--- src/rtl/cpu_pkg.sv ---
// Shared definitions for the 8-bit single-cycle CPU: opcode encodings,
// ALU operation codes and the control sequencer state type.
package cpu_pkg;

   localparam logic [5:0] OP_NOP     = 6'b000000;
   localparam logic [2:0] OP_ALU_PFX = 3'b001;
   localparam logic [3:0] OP_LI_PFX  = 4'b0100;
   localparam logic [5:0] OP_J       = 6'b010100;
   localparam logic [5:0] OP_JZ      = 6'b010101;
   localparam logic [5:0] OP_JNZ     = 6'b010110;
   localparam logic [5:0] OP_HALT    = 6'b111111;

   // ALU operation codes are carried straight from opcode[2:0].
   localparam logic [2:0] ALU_OP0 = 3'd0;
   localparam logic [2:0] ALU_OP1 = 3'd1;
   localparam logic [2:0] ALU_OP2 = 3'd2;
   localparam logic [2:0] ALU_OP3 = 3'd3;
   localparam logic [2:0] ALU_OP4 = 3'd4;
   localparam logic [2:0] ALU_OP5 = 3'd5;
   localparam logic [2:0] ALU_OP6 = 3'd6;
   localparam logic [2:0] ALU_OP7 = 3'd7;

   typedef enum logic [1:0] {
      IDLE = 2'd0,
      RUN  = 2'd1,
      HALT = 2'd2
   } state_t;

endpackage

--- src/rtl/uc_decode.sv ---
// Purely combinational opcode/zero-flag decoder. Produces raw datapath
// selects; the sequencer decides whether they are allowed to take effect.
module uc_decode
   import cpu_pkg::*;
(
   input  logic [5:0] opcode,
   input  logic       z,
   output logic       s_inc,
   output logic       s_inm,
   output logic       we3,
   output logic       wez,
   output logic [2:0] op_alu,
   output logic       is_halt,
   output logic       is_illegal
);

   always_comb begin
      s_inc      = 1'b1;
      s_inm      = 1'b0;
      we3        = 1'b0;
      wez        = 1'b0;
      op_alu     = ALU_OP0;
      is_halt    = 1'b0;
      is_illegal = 1'b0;
      if (opcode[5:3] == OP_ALU_PFX) begin
         op_alu = opcode[2:0];
         we3    = 1'b1;
         wez    = 1'b1;
      end else if (opcode[5:2] == OP_LI_PFX) begin
         we3   = 1'b1;
         s_inm = 1'b1;
      end else if (opcode == OP_J) begin
         s_inc = 1'b0;
      end else if (opcode == OP_JZ) begin
         s_inc = ~z;
      end else if (opcode == OP_JNZ) begin
         s_inc = z;
      end else if (opcode == OP_HALT) begin
         is_halt = 1'b1;
      end else if (opcode != OP_NOP) begin
         // unmapped encodings fall through as a NOP but are flagged
         is_illegal = 1'b1;
      end
   end

endmodule

--- src/rtl/uc_ctrl.sv ---
// CPU control unit: opcode decode gated by a run/pause/step/halt sequencer,
// plus retired-instruction counter and sticky illegal-opcode flag.
module uc_ctrl
   import cpu_pkg::*;
#(
   parameter int CNT_W   = 16,
   parameter bit AUTORUN = 1'b0
) (
   input  logic             clk,
   input  logic             reset,
   input  logic [5:0]       opcode,
   input  logic             z,
   input  logic             start,
   input  logic             stop,
   input  logic             step,
   output logic             s_inc,
   output logic             s_inm,
   output logic             we3,
   output logic             wez,
   output logic [2:0]       op_alu,
   output logic             pc_en,
   output logic             running,
   output logic             halted,
   output logic             illegal,
   output logic             step_done,
   output logic [CNT_W-1:0] retired
);

   localparam state_t RESET_STATE = AUTORUN ? RUN : IDLE;
   localparam logic [CNT_W-1:0] CNT_ONE = {{(CNT_W-1){1'b0}}, 1'b1};

   state_t     state;
   state_t     next_state;
   logic       exec;
   logic       step_exec;
   logic       dec_s_inc;
   logic       dec_s_inm;
   logic       dec_we3;
   logic       dec_wez;
   logic [2:0] dec_op_alu;
   logic       dec_is_halt;
   logic       dec_is_illegal;

   uc_decode u_decode (
      .opcode     (opcode),
      .z          (z),
      .s_inc      (dec_s_inc),
      .s_inm      (dec_s_inm),
      .we3        (dec_we3),
      .wez        (dec_wez),
      .op_alu     (dec_op_alu),
      .is_halt    (dec_is_halt),
      .is_illegal (dec_is_illegal)
   );

   // Reset is folded in so an asserted reset kills every write strobe at once.
   assign step_exec = reset & (state == IDLE) & step;
   assign exec      = (reset & (state == RUN)) | step_exec;

   assign pc_en  = exec & ~dec_is_halt;
   assign we3    = exec & dec_we3;
   assign wez    = exec & dec_wez;
   assign s_inm  = exec & dec_s_inm;
   assign s_inc  = exec ? dec_s_inc : 1'b1;
   assign op_alu = exec ? dec_op_alu : ALU_OP0;

   always_ff @(posedge clk or negedge reset) begin
      if (!reset) begin
         state <= RESET_STATE;
      end else begin
         state <= next_state;
      end
   end

   // An executed HALT outranks start/stop; stop outranks start.
   always_comb begin
      next_state = state;
      case (state)
         IDLE: begin
            if (exec && dec_is_halt) begin
               next_state = HALT;
            end else if (start && !stop) begin
               next_state = RUN;
            end
         end
         RUN: begin
            if (dec_is_halt) begin
               next_state = HALT;
            end else if (stop) begin
               next_state = IDLE;
            end
         end
         HALT:    next_state = HALT;
         default: next_state = IDLE;
      endcase
   end

   always_ff @(posedge clk or negedge reset) begin
      if (!reset) begin
         running   <= 1'b0;
         halted    <= 1'b0;
         illegal   <= 1'b0;
         step_done <= 1'b0;
         retired   <= '0;
      end else begin
         running   <= (next_state == RUN);
         halted    <= (next_state == HALT);
         step_done <= step_exec;
         if (exec && dec_is_illegal) begin
            illegal <= 1'b1;
         end
         if (exec && !dec_is_halt && (retired != {CNT_W{1'b1}})) begin
            retired <= retired + CNT_ONE;
         end
      end
   end

endmodule

--- config.mk ---
export PLATFORM = asap7
export DESIGN_NAME = uc_ctrl
export DESIGN_NICKNAME = d
export VERILOG_FILES = /design/src/rtl/cpu_pkg.sv /design/src/rtl/uc_decode.sv /design/src/rtl/uc_ctrl.sv
export SDC_FILE = /design/constraint.sdc
export NUM_CORES = 1
export LEC_CHECK = 0
export BUFFER_PORTS_ARGS = -buffer_cell BUFx2_ASAP7_75t_R
export CAP_MARGIN = 20
export CORE_AREA = 1 1 6.7 7.5
export CORNER = TC
export DETAILED_ROUTE_END_ITERATION = 8
export DIE_AREA = 0 0 7.7 8.5
export PLACE_DENSITY = 0.9
export SLEW_MARGIN = 20
export SYNTH_ARGS = -nofsm -noshare
export SYNTH_HDL_FRONTEND = slang
export SYNTH_HIERARCHICAL = 1
export SYNTH_MINIMUM_KEEP_SIZE = 0
export SYNTH_SLANG_ARGS = --single-unit
--- constraint.sdc ---
# times in ps, capacitances in fF
create_clock -name clk -period 280 [get_ports clk]
set_input_delay 28 -clock clk [delete_from_list [all_inputs] [get_ports clk]]
set_output_delay 28 -clock clk [all_outputs]
set_load 1 [all_outputs]
--- asap7_excerpts/config.mk ---
# From asap7/config.mk (excerpt)
# The design's config.mk overrides what is set with ?=.
export DONT_USE_CELLS          = *x1p*_ASAP7* *xp*_ASAP7*
export DONT_USE_CELLS          += SDF* ICG*
export MIN_ROUTING_LAYER       ?= M2
export MIN_CLK_ROUTING_LAYER   ?= M4
export MAX_ROUTING_LAYER       ?= M7
--- asap7_excerpts/tech.lef ---
# From asap7/lef/asap7_tech_1x_201209.lef (excerpt)
LAYER M1
  TYPE ROUTING ;
  DIRECTION VERTICAL ;
  PITCH 0.036 ;
  WIDTH 0.018 ;
END M1
LAYER M2
  TYPE ROUTING ;
  DIRECTION HORIZONTAL ;
  WIDTH 0.018 ;
  PITCH 0.045 0.036 ;
END M2
LAYER M3
  TYPE ROUTING ;
  DIRECTION VERTICAL ;
  PITCH 0.036 ;
  WIDTH 0.018 ;
END M3
LAYER M4
  TYPE ROUTING ;
  DIRECTION HORIZONTAL ;
  PITCH 0.048 ;
  WIDTH 0.024 ;
END M4
LAYER M5
  TYPE ROUTING ;
  DIRECTION VERTICAL ;
  PITCH 0.048 ;
  WIDTH 0.024 ;
END M5
LAYER M6
  TYPE ROUTING ;
  DIRECTION HORIZONTAL ;
  PITCH 0.064 ;
  WIDTH 0.032 ;
END M6
LAYER M7
  TYPE ROUTING ;
  DIRECTION VERTICAL ;
  PITCH 0.064 ;
  WIDTH 0.032 ;
  TYPE ROUTING ;
  DIRECTION VERTICAL ;
END M7
# From asap7/lef/asap7sc7p5t_28_R_1x_220121a.lef (excerpt)
SITE asap7sc7p5t
  CLASS CORE ;
  SIZE 0.054 BY 0.270 ;
END asap7sc7p5t
--- asap7_excerpts/setRC.tcl ---
# From asap7/setRC.tcl (excerpt)
# kohm/um and fF/um, for estimates until the routed wires are extracted.
set_layer_rc -layer M2 -resistance 4.62311E-02 -capacitance 1.84542E-01
set_layer_rc -layer M3 -resistance 3.63251E-02 -capacitance 1.53955E-01
set_layer_rc -layer M4 -resistance 2.03083E-02 -capacitance 1.89434E-01
set_layer_rc -layer M5 -resistance 1.93005E-02 -capacitance 1.71593E-01
set_layer_rc -layer M6 -resistance 1.18619E-02 -capacitance 1.76146E-01
set_layer_rc -layer M7 -resistance 1.25311E-02 -capacitance 1.47030E-01
set_wire_rc -signal -resistance 3.23151E-02 -capacitance 1.73323E-01
set_wire_rc -clock -resistance 5.13971E-02 -capacitance 1.44549E-01
--- asap7_excerpts/cells.lib ---
/* An excerpt, not the whole library; the values are those that the flow read. Cells: for some kinds
   of gate, the type with the most instances after synthesis of the first run. Some cells of the
   worst setup path after layout of the first run are included. Delay tables are given for some arcs
   of that path. Units and nominal conditions, the same in each file, are given once. Everything
   else is left out. */
/* asap7/lib/NLDM/asap7sc7p5t_INVBUF_RVT_TT_nldm_220122.lib.gz */
library (asap7sc7p5t_INVBUF_RVT_TT_nldm_211120) {
  delay_model : table_lookup;
  capacitive_load_unit (1,ff);
  leakage_power_unit : "1pW";
  time_unit : "1ps";
  voltage_unit : "1V";
  input_threshold_pct_fall : 50;
  input_threshold_pct_rise : 50;
  nom_temperature : 25;
  nom_voltage : 0.7;
  output_threshold_pct_fall : 50;
  output_threshold_pct_rise : 50;
  slew_lower_threshold_pct_fall : 10;
  slew_lower_threshold_pct_rise : 10;
  slew_upper_threshold_pct_fall : 90;
  slew_upper_threshold_pct_rise : 90;
  operating_conditions (PVT_0P7V_25C) {
    process : 1;
    temperature : 25;
    voltage : 0.7;
  }
  lu_table_template (delay_template_7x7_x1) {
    variable_1 : input_net_transition;
    variable_2 : total_output_net_capacitance;
  }
  cell (BUFx3_ASAP7_75t_R) {
    area : 0.08748;
    pin (Y) {
      direction : output;
      function : "A";
      timing () {
        related_pin : "A";
        timing_sense : positive_unate;
        timing_type : combinational;
        cell_rise (delay_template_7x7_x1) {
          index_1 ("5, 10, 20, 40, 80, 160, 320");
          index_2 ("1.44, 2.88, 5.76, 11.52, 23.04, 46.08, 92.16");
          values ( \
            "15.3359, 17.743, 21.9643, 29.8402, 45.2127, 75.7325, 136.685", \
            "17.108, 19.5031, 23.7218, 31.6066, 46.9681, 77.5072, 138.462", \
            "20.3993, 22.7706, 26.961, 34.7612, 50.1283, 80.6707, 141.619", \
            "25.6271, 28.069, 32.3295, 40.228, 55.5787, 85.9752, 146.954", \
            "32.6833, 35.2581, 39.5581, 47.4627, 62.842, 93.3083, 154.336", \
            "41.9449, 44.8229, 49.3642, 57.2867, 72.6131, 103.187, 164.469", \
            "53.6869, 56.99, 62.0785, 70.2437, 85.4655, 115.86, 176.886" \
          );
        }
      }
    }
    pin (A) {
      direction : input;
      capacitance : 0.62959;
      rise_capacitance : 0.62959;
      fall_capacitance : 0.629566;
    }
  }
  cell (INVx1_ASAP7_75t_R) {
    area : 0.04374;
    leakage_power () {
      value : 51.1588;
    }
    pin (Y) {
      direction : output;
      function : "!A";
    }
    pin (A) {
      direction : input;
      capacitance : 0.619928;
      rise_capacitance : 0.619928;
      fall_capacitance : 0.619647;
    }
  }
  cell (INVx4_ASAP7_75t_R) {
    area : 0.08748;
    pin (Y) {
      direction : output;
      function : "!A";
      timing () {
        related_pin : "A";
        timing_sense : negative_unate;
        timing_type : combinational;
        cell_rise (delay_template_7x7_x1) {
          index_1 ("5, 10, 20, 40, 80, 160, 320");
          index_2 ("2.88, 5.76, 11.52, 23.04, 46.08, 92.16, 184.32");
          values ( \
            "6.55403, 9.49216, 15.3197, 26.7619, 49.6712, 95.5237, 187.193", \
            "8.37148, 11.3026, 17.0486, 28.6026, 51.5135, 97.305, 188.964", \
            "11.1416, 14.9496, 20.9625, 32.5006, 55.386, 101.008, 192.745", \
            "14.9641, 20.2065, 28.0286, 40.0879, 62.8896, 108.81, 200.505", \
            "20.1329, 27.3178, 38.2356, 54.0581, 77.8081, 123.72, 214.89", \
            "27.1464, 37.1948, 52.3909, 74.2495, 105.985, 154.366, 245.071", \
            "36.9191, 50.6586, 71.3231, 102.13, 146.419, 210.227, 306.471" \
          );
        }
      }
    }
    pin (A) {
      direction : input;
      capacitance : 2.33645;
      rise_capacitance : 2.3361;
      fall_capacitance : 2.33645;
    }
  }
}
/* asap7/lib/NLDM/asap7sc7p5t_SEQ_RVT_TT_nldm_220123.lib */
library (asap7sc7p5t_SEQ_RVT_TT_nldm_220123) {
  cell (DFFASRHQNx1_ASAP7_75t_R) {
    area : 0.37908;
    leakage_power () {
      value : 288.555;
    }
    pin (QN) {
      direction : output;
      function : "IQN";
    }
    pin (CLK) {
      direction : input;
      capacitance : 0.462899;
      rise_capacitance : 0.462899;
      fall_capacitance : 0.461096;
    }
    pin (D) {
      direction : input;
      capacitance : 0.561679;
      rise_capacitance : 0.561679;
      fall_capacitance : 0.558755;
    }
    pin (RESETN) {
      direction : input;
      capacitance : 0.73979;
      rise_capacitance : 0.73979;
      fall_capacitance : 0.737324;
    }
    pin (SETN) {
      direction : input;
      capacitance : 1.07945;
      rise_capacitance : 1.07724;
      fall_capacitance : 1.07945;
    }
    ff (IQN,IQNN) {
      clear : "!SETN";
      clocked_on : "CLK";
      next_state : "!D";
      preset : "!RESETN";
    }
  }
}
/* asap7/lib/NLDM/asap7sc7p5t_SIMPLE_RVT_TT_nldm_211120.lib.gz */
library (asap7sc7p5t_SIMPLE_RVT_TT_nldm_211120) {
  cell (AND2x2_ASAP7_75t_R) {
    area : 0.08748;
    leakage_power () {
      value : 149.786;
    }
    pin (Y) {
      direction : output;
      function : "(A * B)";
    }
    pin (A) {
      direction : input;
      capacitance : 0.483326;
      rise_capacitance : 0.483326;
      fall_capacitance : 0.470103;
    }
    pin (B) {
      direction : input;
      capacitance : 0.526322;
      rise_capacitance : 0.526025;
      fall_capacitance : 0.526322;
    }
  }
  cell (NOR2x1_ASAP7_75t_R) {
    area : 0.08748;
    leakage_power () {
      value : 82.0628;
    }
    pin (Y) {
      direction : output;
      function : "(!A * !B)";
    }
    pin (A) {
      direction : input;
      capacitance : 1.00136;
      rise_capacitance : 0.963743;
      fall_capacitance : 1.00136;
    }
    pin (B) {
      direction : input;
      capacitance : 1.01718;
      rise_capacitance : 1.01718;
      fall_capacitance : 1.01471;
    }
  }
  cell (XNOR2x2_ASAP7_75t_R) {
    area : 0.16038;
    leakage_power () {
      value : 236.537;
    }
    pin (Y) {
      direction : output;
      function : "(A * B) + (!A * !B)";
    }
    pin (A) {
      direction : input;
      capacitance : 0.972655;
      rise_capacitance : 0.968393;
      fall_capacitance : 0.972655;
    }
    pin (B) {
      direction : input;
      capacitance : 0.940348;
      rise_capacitance : 0.940348;
      fall_capacitance : 0.83577;
    }
  }
}
# After elaboration in Yosys (flattened, before gate mapping)
# Cells that the tools add are included.
[word_totals]
elab_cells = 67
register_bits = 22
inputBits = 12
out_inout_bits = 28
[op_classes]
eq_ne = 11
n_bitwise = 10
addsub = 1
n_mux = 30
reduce_logical = 9
[op_table]
columns = ["operator", "count"]
rows = [
  ["$mux 1", 23],
  ["$eq 6x5->1 const B", 3],
  ["$add 16x1->16 const B", 1],
  ["$ne 16x16->1 const B", 1],
  ["$mux 2", 4],
  ["$and 1x1->1", 7],
  ["$eq 6x6->1 const B", 1],
  ["$mux 3", 2],
  ["$pmux 2 s3", 1],
  ["$reduce_bool 6->1", 1],
  ["$logic_and 1x1->1", 5],
  ["$eq 2x1->1 const B", 2],
  ["$eq 2x2->1 const B", 2],
  ["$eq 4x3->1 const B", 1],
  ["$eq 3x1->1 const B", 1],
  ["$logic_not 1->1", 2],
  ["$logic_not 2->1", 1],
  ["$not 1->1", 2],
  ["$or 1x1->1", 1],
]

# Longest topological paths before layout
# Gate-level depths: netlist of the first run.
[depth]
depth_word = 11
depth_mapped = 8
depth_no_buf = 8

# By module
# The synthesis of the first run kept the hierarchy.
[by_module_without_submodules]
columns = ["module", "area_per_inst_um2", "instances", "cells_each"]
rows = [
  ["uc_ctrl", 15.834, 1, 109],
  ["uc_decode", 2.085, 1, 23],
]

# Worst setup path after synthesis of the first run
# No wires, ideal clock.
[synth_timing]
path_type = "register to register"
from = "register running (netlist name)"
to = "register retired[13]"
t_arrival_ps = 246.9
path_buffers = 1
setup_ps = 28.6
required_ps = 251.4
path_stages_with_launch = 9
setup_slack_ps = 4.5
period_less_slack_ps = 275.5
path_cell_list = "DFFASRHQNx1 INVx4 OA21x2 BUFx6f NAND2x2 INVx6 AND3x4 AND4x2 XNOR2x1"
[synth_rtl]
columns = ["element", "line", "rtl"]
rows = [
  ["to (signal assigned)", "uc_ctrl.sv:113", "retired <= retired + CNT_ONE;"],
  ["to (decl)", "uc_ctrl.sv:26", "output logic [CNT_W-1:0] retired"],
]

# The excerpt's cells in the synthesized netlist of the first run
[synth_cell_usage]
columns = ["cell_type", "count", "area_um2"]
rows = [
  ["INVx1", 28, 1.225],
  ["DFFASRHQNx1", 20, 7.582],
  ["AND2x2", 11, 0.962],
  ["XNOR2x2", 8, 1.283],
  ["NOR2x1", 8, 0.700],
  ["BUFx3", 1, 0.087],
  ["INVx4", 1, 0.087],
  ["types not in the excerpt (25)", 55, 5.992],
  ["all cells", 132, 17.919],
]

# Slew, load and delay along the final worst setup path of the first run
# Extracted parasitics: loads include the wires, and delays are computed at the effective capacitance, not at the whole load.
[layout_launch]
path_type = "register to output"
launch_clk_at_ps = 46.1
[layout_arcs]
columns = ["cell_type", "arc", "edge_in_out", "input_wire_delay_ps", "input_slew_ps", "output_load_fF", "arc_delay_ps"]
rows = [
  ["DFFASRHQNx1", "CLK->QN", "rise->fall", 0.0, 33.8, 3.89, 80.7],
  ["INVx4", "A->Y", "fall->rise", 0.5, 46.4, 3.20, 16.3],
  ["OA21x2", "A2->Y", "rise->rise", 0.1, 18.7, 2.88, 28.2],
  ["BUFx3", "A->Y", "rise->rise", 0.2, 18.5, 6.68, 27.5],
  ["AND2x2", "B->Y", "rise->rise", 0.6, 24.3, 0.61, 23.1],
  ["BUFx2", "A->Y", "rise->rise", 0.0, 8.5, 1.22, 17.8],
]
[layout_capture]
t_arrival_ps = 241.4
required_ps = 252.0
setup_slack_ps = 10.6

==> out/qor.csv, run 1 <==
metric,value,unit
outcome,"complete, no violations",
Setup crit start kind,flip-flop,
crit-path max FO,9,
I/O Buffers,39,
core area,35.2,um2
register area,7.58,um2
critical path's slowest cell,DFFASRHQNx1,
worst path cell trace,INVx4 -> OA21x2 -> BUFx3 -> AND2x2 -> BUFx2,
clk root buf,BUFx2,
largest net degree at the start of global routing,21,
"Period Utilization, post-route",0.962,
vias in the first global route,1304,
Post-synth top cells,"INVx1 (28), DFFASRHQNx1 (20), AND2x2 (11), AND3x1 (9)",
max incr delay on CP,81,ps
fmax,3710,MHz
slew margin rel.,0.816,
PD cells,10500,nW/um2
max cap viols,0,
critical path type,flip-flop to output pin,
clock skew,3.95,ps
chip height,8.50,um
remaining antenna violation count after routing,0,
Syn Std Cell Area,17.9,um2
Hold EP,step_done,
die area,65.5,um2
unrepaired setup endpoints after global routing,no,
Final GP Congestion,0.510,
hpwl dp,264,um
"Avg Cell Area, Syn",0.136,um2
layout cell share with drive strength beyond 1,0.438,
initial drt markers,34,
clock slew at reported path FFs,34,ps
DR WL/cell,1.27,um
area occupied by multi-input gates,8.57,um2
final slew viol count,0,
Worst path top cell family by delay,flip-flops,
fillers,206,
most crowded layer after global routing,M3,
grt total ovfl,0,
instance area at placement,23.3,um2
global-route usage over all layers,0.0629,
Vias,1325,
post-synthesis sequential area ratio,0.423,
Worst Reg-to-Reg Cells,7,
hold path depth,3,
Worst-Skew Late Latency,46,ps
top-count cell post-synth,INVx1,
Global Route M2 Usage,0.126,
worst min path class,input port to flip-flop,
DRT Pass-1 Iters,3,
ys async rst share,1.00,
Ys Warns,33,
Die X,7.70,um
Mapped Cells,132,
synth unique cells,32,
CTS tree,done,
clk sinks,20,
Max Root-Sink Buffers,2,
worst path required time,252,ps
# DRC,0,
I/O pin count,40,
peak supply drop,10.1,mV
CTS buffer count,3,
Final nets,214,
WP data arrival,241,ps
final setup vio count,0,
Setup crit end kind,output pin,
synthesis-to-finish area growth,33.1,%
M3 Track Usage GR,0.126,
first-pass GRT wire length,528,um
Area contributors post-synth,"DFFASRHQNx1 (42%), XNOR2x2 (7.2%), INVx1 (6.8%)",
final setup TNS,0,ps
Fin. Hold Viols,0,
GR Layer Usage M4,0.0191,
std cell rows,23,
vias per cell,5.36,
ys flop type,DFFASRHQNx1,
r2r endpoint,retired[14],
Initial Util,0.509,
Yosys reg bits,20,
"setup slack, reg-to-reg",15,ps
Total Wirelength,313,um
Yosys top cell area share,0.423,
measured slew at the worst slew-check pin,58.8,ps
Reg2Reg Launch Point,running,
# diodes,0,
post-route minimum period,269,ps
most area-hungry cell type in the Yosys netlist,DFFASRHQNx1,
LEAKAGE,0.0192,uW
H-tree depth,1,
Worst Path Buf+Inv,3,
hold path start,step,
design area,23.9,um2
state kept, by name, summed over array words and instances, names as in the netlist:
| signal | flops |
|---|---|
| halted | 1 |
| running | 1 |
| illegal | 1 |
| retired | 16 |
| step_done | 1 |
final cells by class:
type	instances	area share
well taps	46	0.0562
inverters	31	0.0623
tie cells	20	0.0367
repair buffers	48	0.151
clock buffers	4	0.0165
flip-flops and latches	20	0.318
multi-input cells	78	0.359
layer usage:
metal	up-vias	routed length, um
M1	524	-
M2	717	106
M3	63	154
M4	21	29
M5	0	22
M6	0	0
M7	-	0
how the worst max path moves through the flow:
stage / from / endpoint / cells past startpoint
4_1_cts: running / wez / 5
2_1_floorplan: running / retired[13] / 8
3_3_place_gp: opcode[4] / retired[14] / 9
3_5_place_dp: opcode[4] / retired[14] / 9
6_report: running / wez / 5
5_1_grt: running / wez / 5
layout by cell type, fill, tap and decap left out:
cell         netlist  final
AOI211x1           1      1
AND3x2             1      1
DFFASRHQNx1       20     20
AND3x4             2      2
NAND2x2            1      1
XNOR2x2            8      8
OA211x2            1      1
INVx4              1      1
AND3x1             9      9
AND2x2            11     11
OR2x2              3      3
NAND2x1            3      3
OA21x2             2      2
BUFx3              1      7
OAI21x1            2      2
OR4x1              3      3
XNOR2x1            4      4
AND2x4             1      1
BUFx2              0     44
INVx6              1      1
OR4x2              1      1
INVx1             28     28
OR3x1              6      6
NOR2x1             8      8
AO21x2             1      1
AND4x1             1      1
OR5x1              2      2
TIEHIx1            1     20
INVx2              1      1
AOI21x1            2      2
AO21x1             4      4
AND4x2             1      1
BUFx8              0      1
repair_timing:
action | in CTS | in global routing
setup buffers | 0 | 0
gates resized for setup | 0 | 0
setup endpoints to repair | 0 | 0
hold buffers | 2 | 0
hold endpoints to repair | 21 | 0
where the power goes:
part / internal (uW) / leakage, uW / switching, uW
Clock: 23.0 / 0.000443 / 25.3
Sequential: 93.1 / 0.00353 / 12.3
Combinational: 53.6 / 0.0153 / 43.9
per-stage QoR:
stage	hold slack, ps	utilization	instances	total power (uW)	setup slack (ps)
3_3_place_gp	49.4	0.662	241	205	13.4
3_5_place_dp	49.7	0.662	241	206	9.78
2_1_floorplan	6.84	-	151	170	4.45
5_1_grt	8.64	0.677	247	260	1.52
6_report	9.40	0.677	247	251	10.6
4_1_cts	9.30	0.677	247	253	9.40
worst min-delay path: stages:
cell	delay [ps]
BUFx2	15
BUFx2	18
AND3x1	15
kinds of logic (layout without fill, tap and decap cells):
group | Yosys count | after routing | synth area share
AOI/OAI and AO/OA | 13 | 13 | 0.0789
buffers and inverters | 33 | 83 | 0.0960
and+or+nand+nor | 53 | 53 | 0.289
xor gates and xnor gates | 12 | 12 | 0.111
DFF | 20 | 20 | 0.423
other | 1 | 20 | 0.00244
No activity file was read; power rests on OpenSTA's default activity.
==> run 2, diff against run 1 <==
--- a/config.mk
+++ b/config.mk
@@ -7,11 +7,12 @@
 export LEC_CHECK = 0
 export BUFFER_PORTS_ARGS = -buffer_cell BUFx2_ASAP7_75t_R
 export CAP_MARGIN = 20
-export CORE_AREA = 1 1 6.7 7.5
+export CORE_AREA = 1 1 9.2 10.2
 export CORNER = TC
 export DETAILED_ROUTE_END_ITERATION = 8
-export DIE_AREA = 0 0 7.7 8.5
-export PLACE_DENSITY = 0.9
+export DIE_AREA = 0 0 10.2 11.2
+export GPL_TIMING_DRIVEN = 0
+export PLACE_DENSITY = 0.58
 export SLEW_MARGIN = 20
 export SYNTH_ARGS = -nofsm -noshare
 export SYNTH_HDL_FRONTEND = slang
==> constraint.sdc (replaced) <==
# times in ps, capacitances in fF
create_clock -name clk -period 240 [get_ports clk]
set_input_delay 24 -clock clk [delete_from_list [all_inputs] [get_ports clk]]
set_output_delay 24 -clock clk [all_outputs]
set_load 1 [all_outputs]
==> out/qor.csv, run 2 (same netlist as run 1, synthesis figures left out) <==
metric,value,unit,change
crit-path max FO,6,,-3
Initial Util,0.247,,-0.262
std cell rows,33,,+43%
Final Instance Count excl. Fillers,278,,+13%
total chip power,285,uW,+13%
final setup TNS,-181,ps,-181 ps
# diodes,0,,unchanged
clk root buf,BUFx2,,
I/O Buffers,39,,unchanged
synthesis-to-finish area growth,47.4,%,
Setup crit end kind,flip-flop,,
measured slew at the worst slew-check pin,88.5,ps,+29.7 ps
global-route usage over all layers,0.0388,,-0.0242
"Period Utilization, post-route",1.06,,
hpwl dp,263,um,-0.27%
layout cell share with drive strength beyond 1,0.481,,+0.0433
remaining antenna violation count after routing,0,,unchanged
Biggest register,retired,,
Worst-Skew Late Latency,46,ps,about the same
final slew viol count,0,,unchanged
fillers,381,,+85%
PD cells,10800,nW/um2,+2.3%
first-pass GRT wire length,564,um,+6.8%
core area,72.7,um2,+110%
dpl cells,256,,+6.2%
clock slew at reported path FFs,32,ps,about the same
clk sinks,20,,unchanged
H-tree depth,1,,unchanged
die area,114,um2,+75%
WL M3,164,um,+6.5%
# DRC,0,,unchanged
failing checks,setup timing,,
outcome,finished with violations,,
initial drt markers,14,,-59%
CTS tree,done,,
grt total ovfl,0,,unchanged
post-route minimum period,256,ps,
Worst Reg-to-Reg Cells,7,,unchanged
WP data arrival,288,ps,+46 ps
critical path type,flip-flop to flip-flop,,
I/O pin count,40,,unchanged
worst min path class,input port to asynchronous set/reset pin,,
Final GP Congestion,0.504,,-1.1%
vias per cell,4.85,,-9.5%
fmax,3910,MHz,
peak supply drop,2.48,mV,-76%
Die X,10.2,um,+32%
M2 WL,129,um,+22%
clock skew,4.11,ps,+0.162 ps
chip height,11.2,um,+32%
setup ws final,-15.6,ps,-26.2 ps
CTS buffer count,3,,unchanged
max FFs per register,16,,unchanged
"Core Util, Final",0.364,,-0.314
worst path required time,272,ps,+20 ps
DRT Pass-1 Iters,2,,-1
unrepaired setup endpoints after global routing,yes,,
final setup vio count,21,,+21
vias in the first global route,1338,,+2.6%
Total Wirelength,343,um,+9.6%
Final nets,226,,+5.6%
slew margin rel.,0.724,,-0.0927
largest net degree at the start of global routing,21,,unchanged
max cap viols,0,,unchanged
Vias,1349,,+1.8%
Setup crit start kind,flip-flop,,
Max Root-Sink Buffers,2,,unchanged
DR WL M4,34,um,+17%
LEAKAGE,0.0237,uW,+23%
Fin. Hold Viols,0,,unchanged
DR WL/cell,1.23,um,-2.6%
"commonest non-fill, non-tap cells in the layout","BUFx2 (37), INVx1 (28), DFFASRHQNx1 (20), TIEHIx1 (20), BUFx3 (18)",,
"most common cell after layout, fill and taps aside",BUFx2,,
dpl ws,-68.1,ps,-77.9 ps
run 2: cell types whose count changed in the layout (fill, tap and decap cells not counted):
| cell | change |
|---|---|
| AND3x4 | +1 |
| BUFx8 | -1 |
| BUFx6f | +8 |
| BUFx2 | -7 |
| AND3x1 | -2 |
| AND2x2 | -6 |
| NAND2x1 | -1 |
| NAND2x2 | +1 |
| BUFx3 | +11 |
| AND3x2 | +1 |
| AND2x4 | +6 |
run 2: final timing paths:
check | start | to | slack (ps)
max | running | retired[13] | -16
min | reset | retired[5] | 5
max reg2reg | running | retired[13] | -16
min reg2reg | retired[14] | retired[14] | 62
max in group asynchronous | reset | running | 208
min in group clk | step | step_done | 7
run 2: metal layers:
| metal | GRT usage | up-vias | share of wire |
|---|---|---|---|
| M6 | 0 | 0 | 0 |
| M4 | 0.0231 | 23 | 0.099 |
| M3 | 0.0746 | 67 | 0.48 |
| M7 | 0 | - | 0 |
| M5 | 0.0104 | 0 | 0.041 |
| M1 | - | 547 | - |
| M2 | 0.0823 | 712 | 0.38 |
run 2: per-stage QoR:
| step | area (um2) | hold WS [ps] |
|---|---|---|
| after floorplan | 18.7 | 2.84 |
| after global placement | 23.5 | 41.8 |
| after detailed placement | 23.5 | 41.6 |
| after CTS | 25.9 | 5.21 |
| after global routing | 26.4 | 5.47 |
| final | 26.4 | 5.02 |
run 2: final cells by class:
type / count / area (um2) / area share
Tie cell: 20 / 0.875 / 0.0331
Multi-Input combinational cell: 78 / 9.11 / 0.345
Inverter: 31 / 1.49 / 0.0563
Tap cell: 66 / 1.92 / 0.0728
Buffer: 1 / 0.0875 / 0.00331
Clock buffer: 3 / 0.219 / 0.00828
Timing Repair Buffer: 59 / 5.13 / 0.194
Sequential cell: 20 / 7.58 / 0.287
run 2: critical path: stages, from the launching register on:
cell	delay, ps
DFFASRHQNx1	76
INVx4	12
OA21x2	34
NAND2x2	17
INVx6	11
AND3x4	30
AND4x2	37
XNOR2x1	22
run 2: timing repair:
item,in CTS,in global routing
pin swaps,2,8
resized for setup,15,8
setup endpoints to repair,24,24
hold buffers,2,0
setup buffers,15,3
endpoints found under the hold margin,21,0
run 2: power breakdown:
part / internal [uW] / leakage (uW) / switching [uW] / total, uW
clock network: 13.1 / 0.000205 / 28.0 / 41.1
logic: 67.9 / 0.0200 / 52.1 / 120
registers: 109 / 0.00353 / 14.7 / 123
==> run 3, diff against run 2 <==
--- a/config.mk
+++ b/config.mk
@@ -9,6 +9,7 @@
 export CAP_MARGIN = 20
 export CORE_AREA = 1 1 9.2 10.2
 export CORNER = TC
+export CTS_BUF_LIST = BUFx4_ASAP7_75t_R BUFx8_ASAP7_75t_R
 export DETAILED_ROUTE_END_ITERATION = 8
 export DIE_AREA = 0 0 10.2 11.2
 export GPL_TIMING_DRIVEN = 0
@@ -19,3 +20,4 @@
 export SYNTH_HIERARCHICAL = 1
 export SYNTH_MINIMUM_KEEP_SIZE = 0
 export SYNTH_SLANG_ARGS = --single-unit
+export TNS_END_PERCENT = 5
==> out/qor.csv, run 3 (same netlist as run 1, synthesis figures left out) <==
metric,value,unit,change
outcome,finished with violations,,
failing checks,setup timing,,
die area,114,um2,unchanged
fillers,392,,+2.9%
layout cell share with drive strength beyond 1,0.456,,-0.0248
fmax,3800,MHz,-2.9%
CTS tree,done,,
register area,7.58,um2,unchanged
Vias,1305,,-3.3%
# DRC,0,,unchanged
design area,25.2,um2,-4.8%
Net Switching,93.3,uW,-1.6%
max incr delay on CP,74,ps,-2 ps
slew margin rel.,0.715,,-0.00840
post-route minimum period,263,ps,+7.74 ps
Final nets,220,,-2.7%
final slew viol count,0,,unchanged
largest net degree at the start of global routing,21,,unchanged
measured slew at the worst slew-check pin,91.2,ps,+2.69 ps
vias per cell,4.80,,-1.1%
Die X,10.2,um,unchanged
critical path's slowest cell,DFFASRHQNx1,,
DRT Pass-1 Iters,2,,unchanged
initial drt markers,5,,-9
vias in the first global route,1244,,-7.0%
global-route usage over all layers,0.0380,,-0.000759
crit-path max FO,5,,-1
Total Wirelength,337,um,-1.7%
sequential power share,0.442,,+0.008
Initial Util,0.247,,unchanged
Gate power share,0.378,,-0.044
M2 WL,132,um,+2.3%
clock power share,0.180,,+0.035
max cap viols,0,,unchanged
WP data arrival,298,ps,+10 ps
Final GP Congestion,0.536,,+6.4%
grt total ovfl,0,,unchanged
"most common cell after layout, fill and taps aside",BUFx2,,
I/O pin count,40,,unchanged
first-pass GRT wire length,549,um,-2.7%
hpwl dp,262,um,-0.57%
Fin. Hold Viols,0,,unchanged
worst path cell trace,INVx4 -> OA21x2 -> BUFx6f -> NAND2x2 -> INVx6 -> AND3x4 -> AND4x2 -> XNOR2x1,,
"commonest non-fill, non-tap cells in the layout","BUFx2 (38), INVx1 (28), DFFASRHQNx1 (20), TIEHIx1 (20), BUFx3 (14)",,
Max Root-Sink Buffers,2,,unchanged
DR WL/cell,1.24,um,+0.42%
CTS buffer count,3,,unchanged
PD cells,11400,nW/um2,+5.7%
unrepaired setup endpoints after global routing,yes,,
area occupied by multi-input gates,8.69,um2,-4.6%
instance area at placement,23.5,um2,unchanged
H-tree depth,1,,unchanged
clk sinks,20,,unchanged
core area,72.7,um2,unchanged
Worst-Skew Late Latency,51,ps,+6 ps
std cell rows,33,,unchanged
Biggest register,retired,,
Sw Share,0.326,,-0.00742
Int Power,193,uW,+1.7%
"Period Utilization, post-route",1.10,,+0.0323
peak supply drop,2.35,mV,-5.3%
I/O Buffers,39,,unchanged
max FFs per register,16,,unchanged
critical path type,flip-flop to flip-flop,,
remaining antenna violation count after routing,0,,unchanged
WL M3,160,um,-2.4%
# diodes,0,,unchanged
final setup TNS,-284,ps,-103 ps
final setup vio count,24,,+14%
setup ws final,-23.3,ps,-7.74 ps
worst path required time,275,ps,+3 ps
Setup crit end kind,flip-flop,,
clock slew at reported path FFs,22,ps,-11 ps
worst min path class,input port to asynchronous set/reset pin,,
DR WL M4,25,um,-26%
clock skew,2.51,ps,-1.60 ps
chip height,11.2,um,unchanged
LEAKAGE,0.0208,uW,-12%
clk root buf,BUFx4,,
synthesis-to-finish area growth,40.4,%,
Setup crit start kind,flip-flop,,
dpl ws,-67.5,ps,+0.645 ps
-- run 3: metal layers --
metal | up-vias | global-route usage | share of wire
M1 | 537 | - | -
M2 | 686 | 0.0810 | 0.39
M3 | 60 | 0.0746 | 0.47
M4 | 22 | 0.0135 | 0.074
M5 | 0 | 0.0171 | 0.053
M6 | 0 | 0 | 0
M7 | - | 0 | 0
-- run 3: path summary, 6_finish.rpt --
path / start / end / slack [ps] / depth (start not counted)
worst max-delay path: running / retired[13] / -23 / 8
worst min-delay path: reset / retired[5] / 2 / 2
worst max register to register: running / retired[13] / -23 / 8
worst min register to register: retired[14] / retired[14] / 62 / 1
max in group asynchronous: reset / step_done / 212 / 2
min in group clk: step / step_done / 5 / 3
-- run 3: repair_timing --
action / CTS / global route
gates cloned: 1 / 0
hold buffers: 2 / 0
endpoints found under the hold margin: 21 / 0
pin swaps: 2 / 3
setup buffers: 8 / 2
resized for setup: 6 / 0
setup endpoints to repair: 24 / 24
-- run 3: area by class of cell --
type                            count  area share
Multi-Input combinational cell     78       0.346
Sequential cell                    20       0.301
Timing Repair Buffer               52       0.161
Tap cell                           66      0.0765
Inverter                           31      0.0591
Tie cell                           20      0.0348
Clock buffer                        3      0.0122
Buffer                              2     0.00928
-- run 3: power groups by stage --
stage	Sequential [uW]	Clock, uW	Combinational, uW
global route	128	56.2	115
detailed placement	130	0	105
global placement	129	0	105
CTS	127	53.6	110
floorplan	127	0	71.4
finish	126	51.6	108
-- run 3: per-stage QoR --
stage          utilization  hold WS (ps)  power [uW]  cells
3_5_place_dp         0.324          42.4         235    256
3_3_place_gp         0.324          42.5         234    256
4_1_cts              0.344          3.66         290    270
5_1_grt              0.346          4.39         299    272
6_report             0.346          2.11         286    272
2_1_floorplan            -          2.84         198    151
-- run 3: critical path, delay by kind of cell (launching register included) --
kind            cells  cell delay, ps
buf+inv             3              43
simple gates        3              80
compound gates      1              25
xor+xnor            1              23
flops               1              74
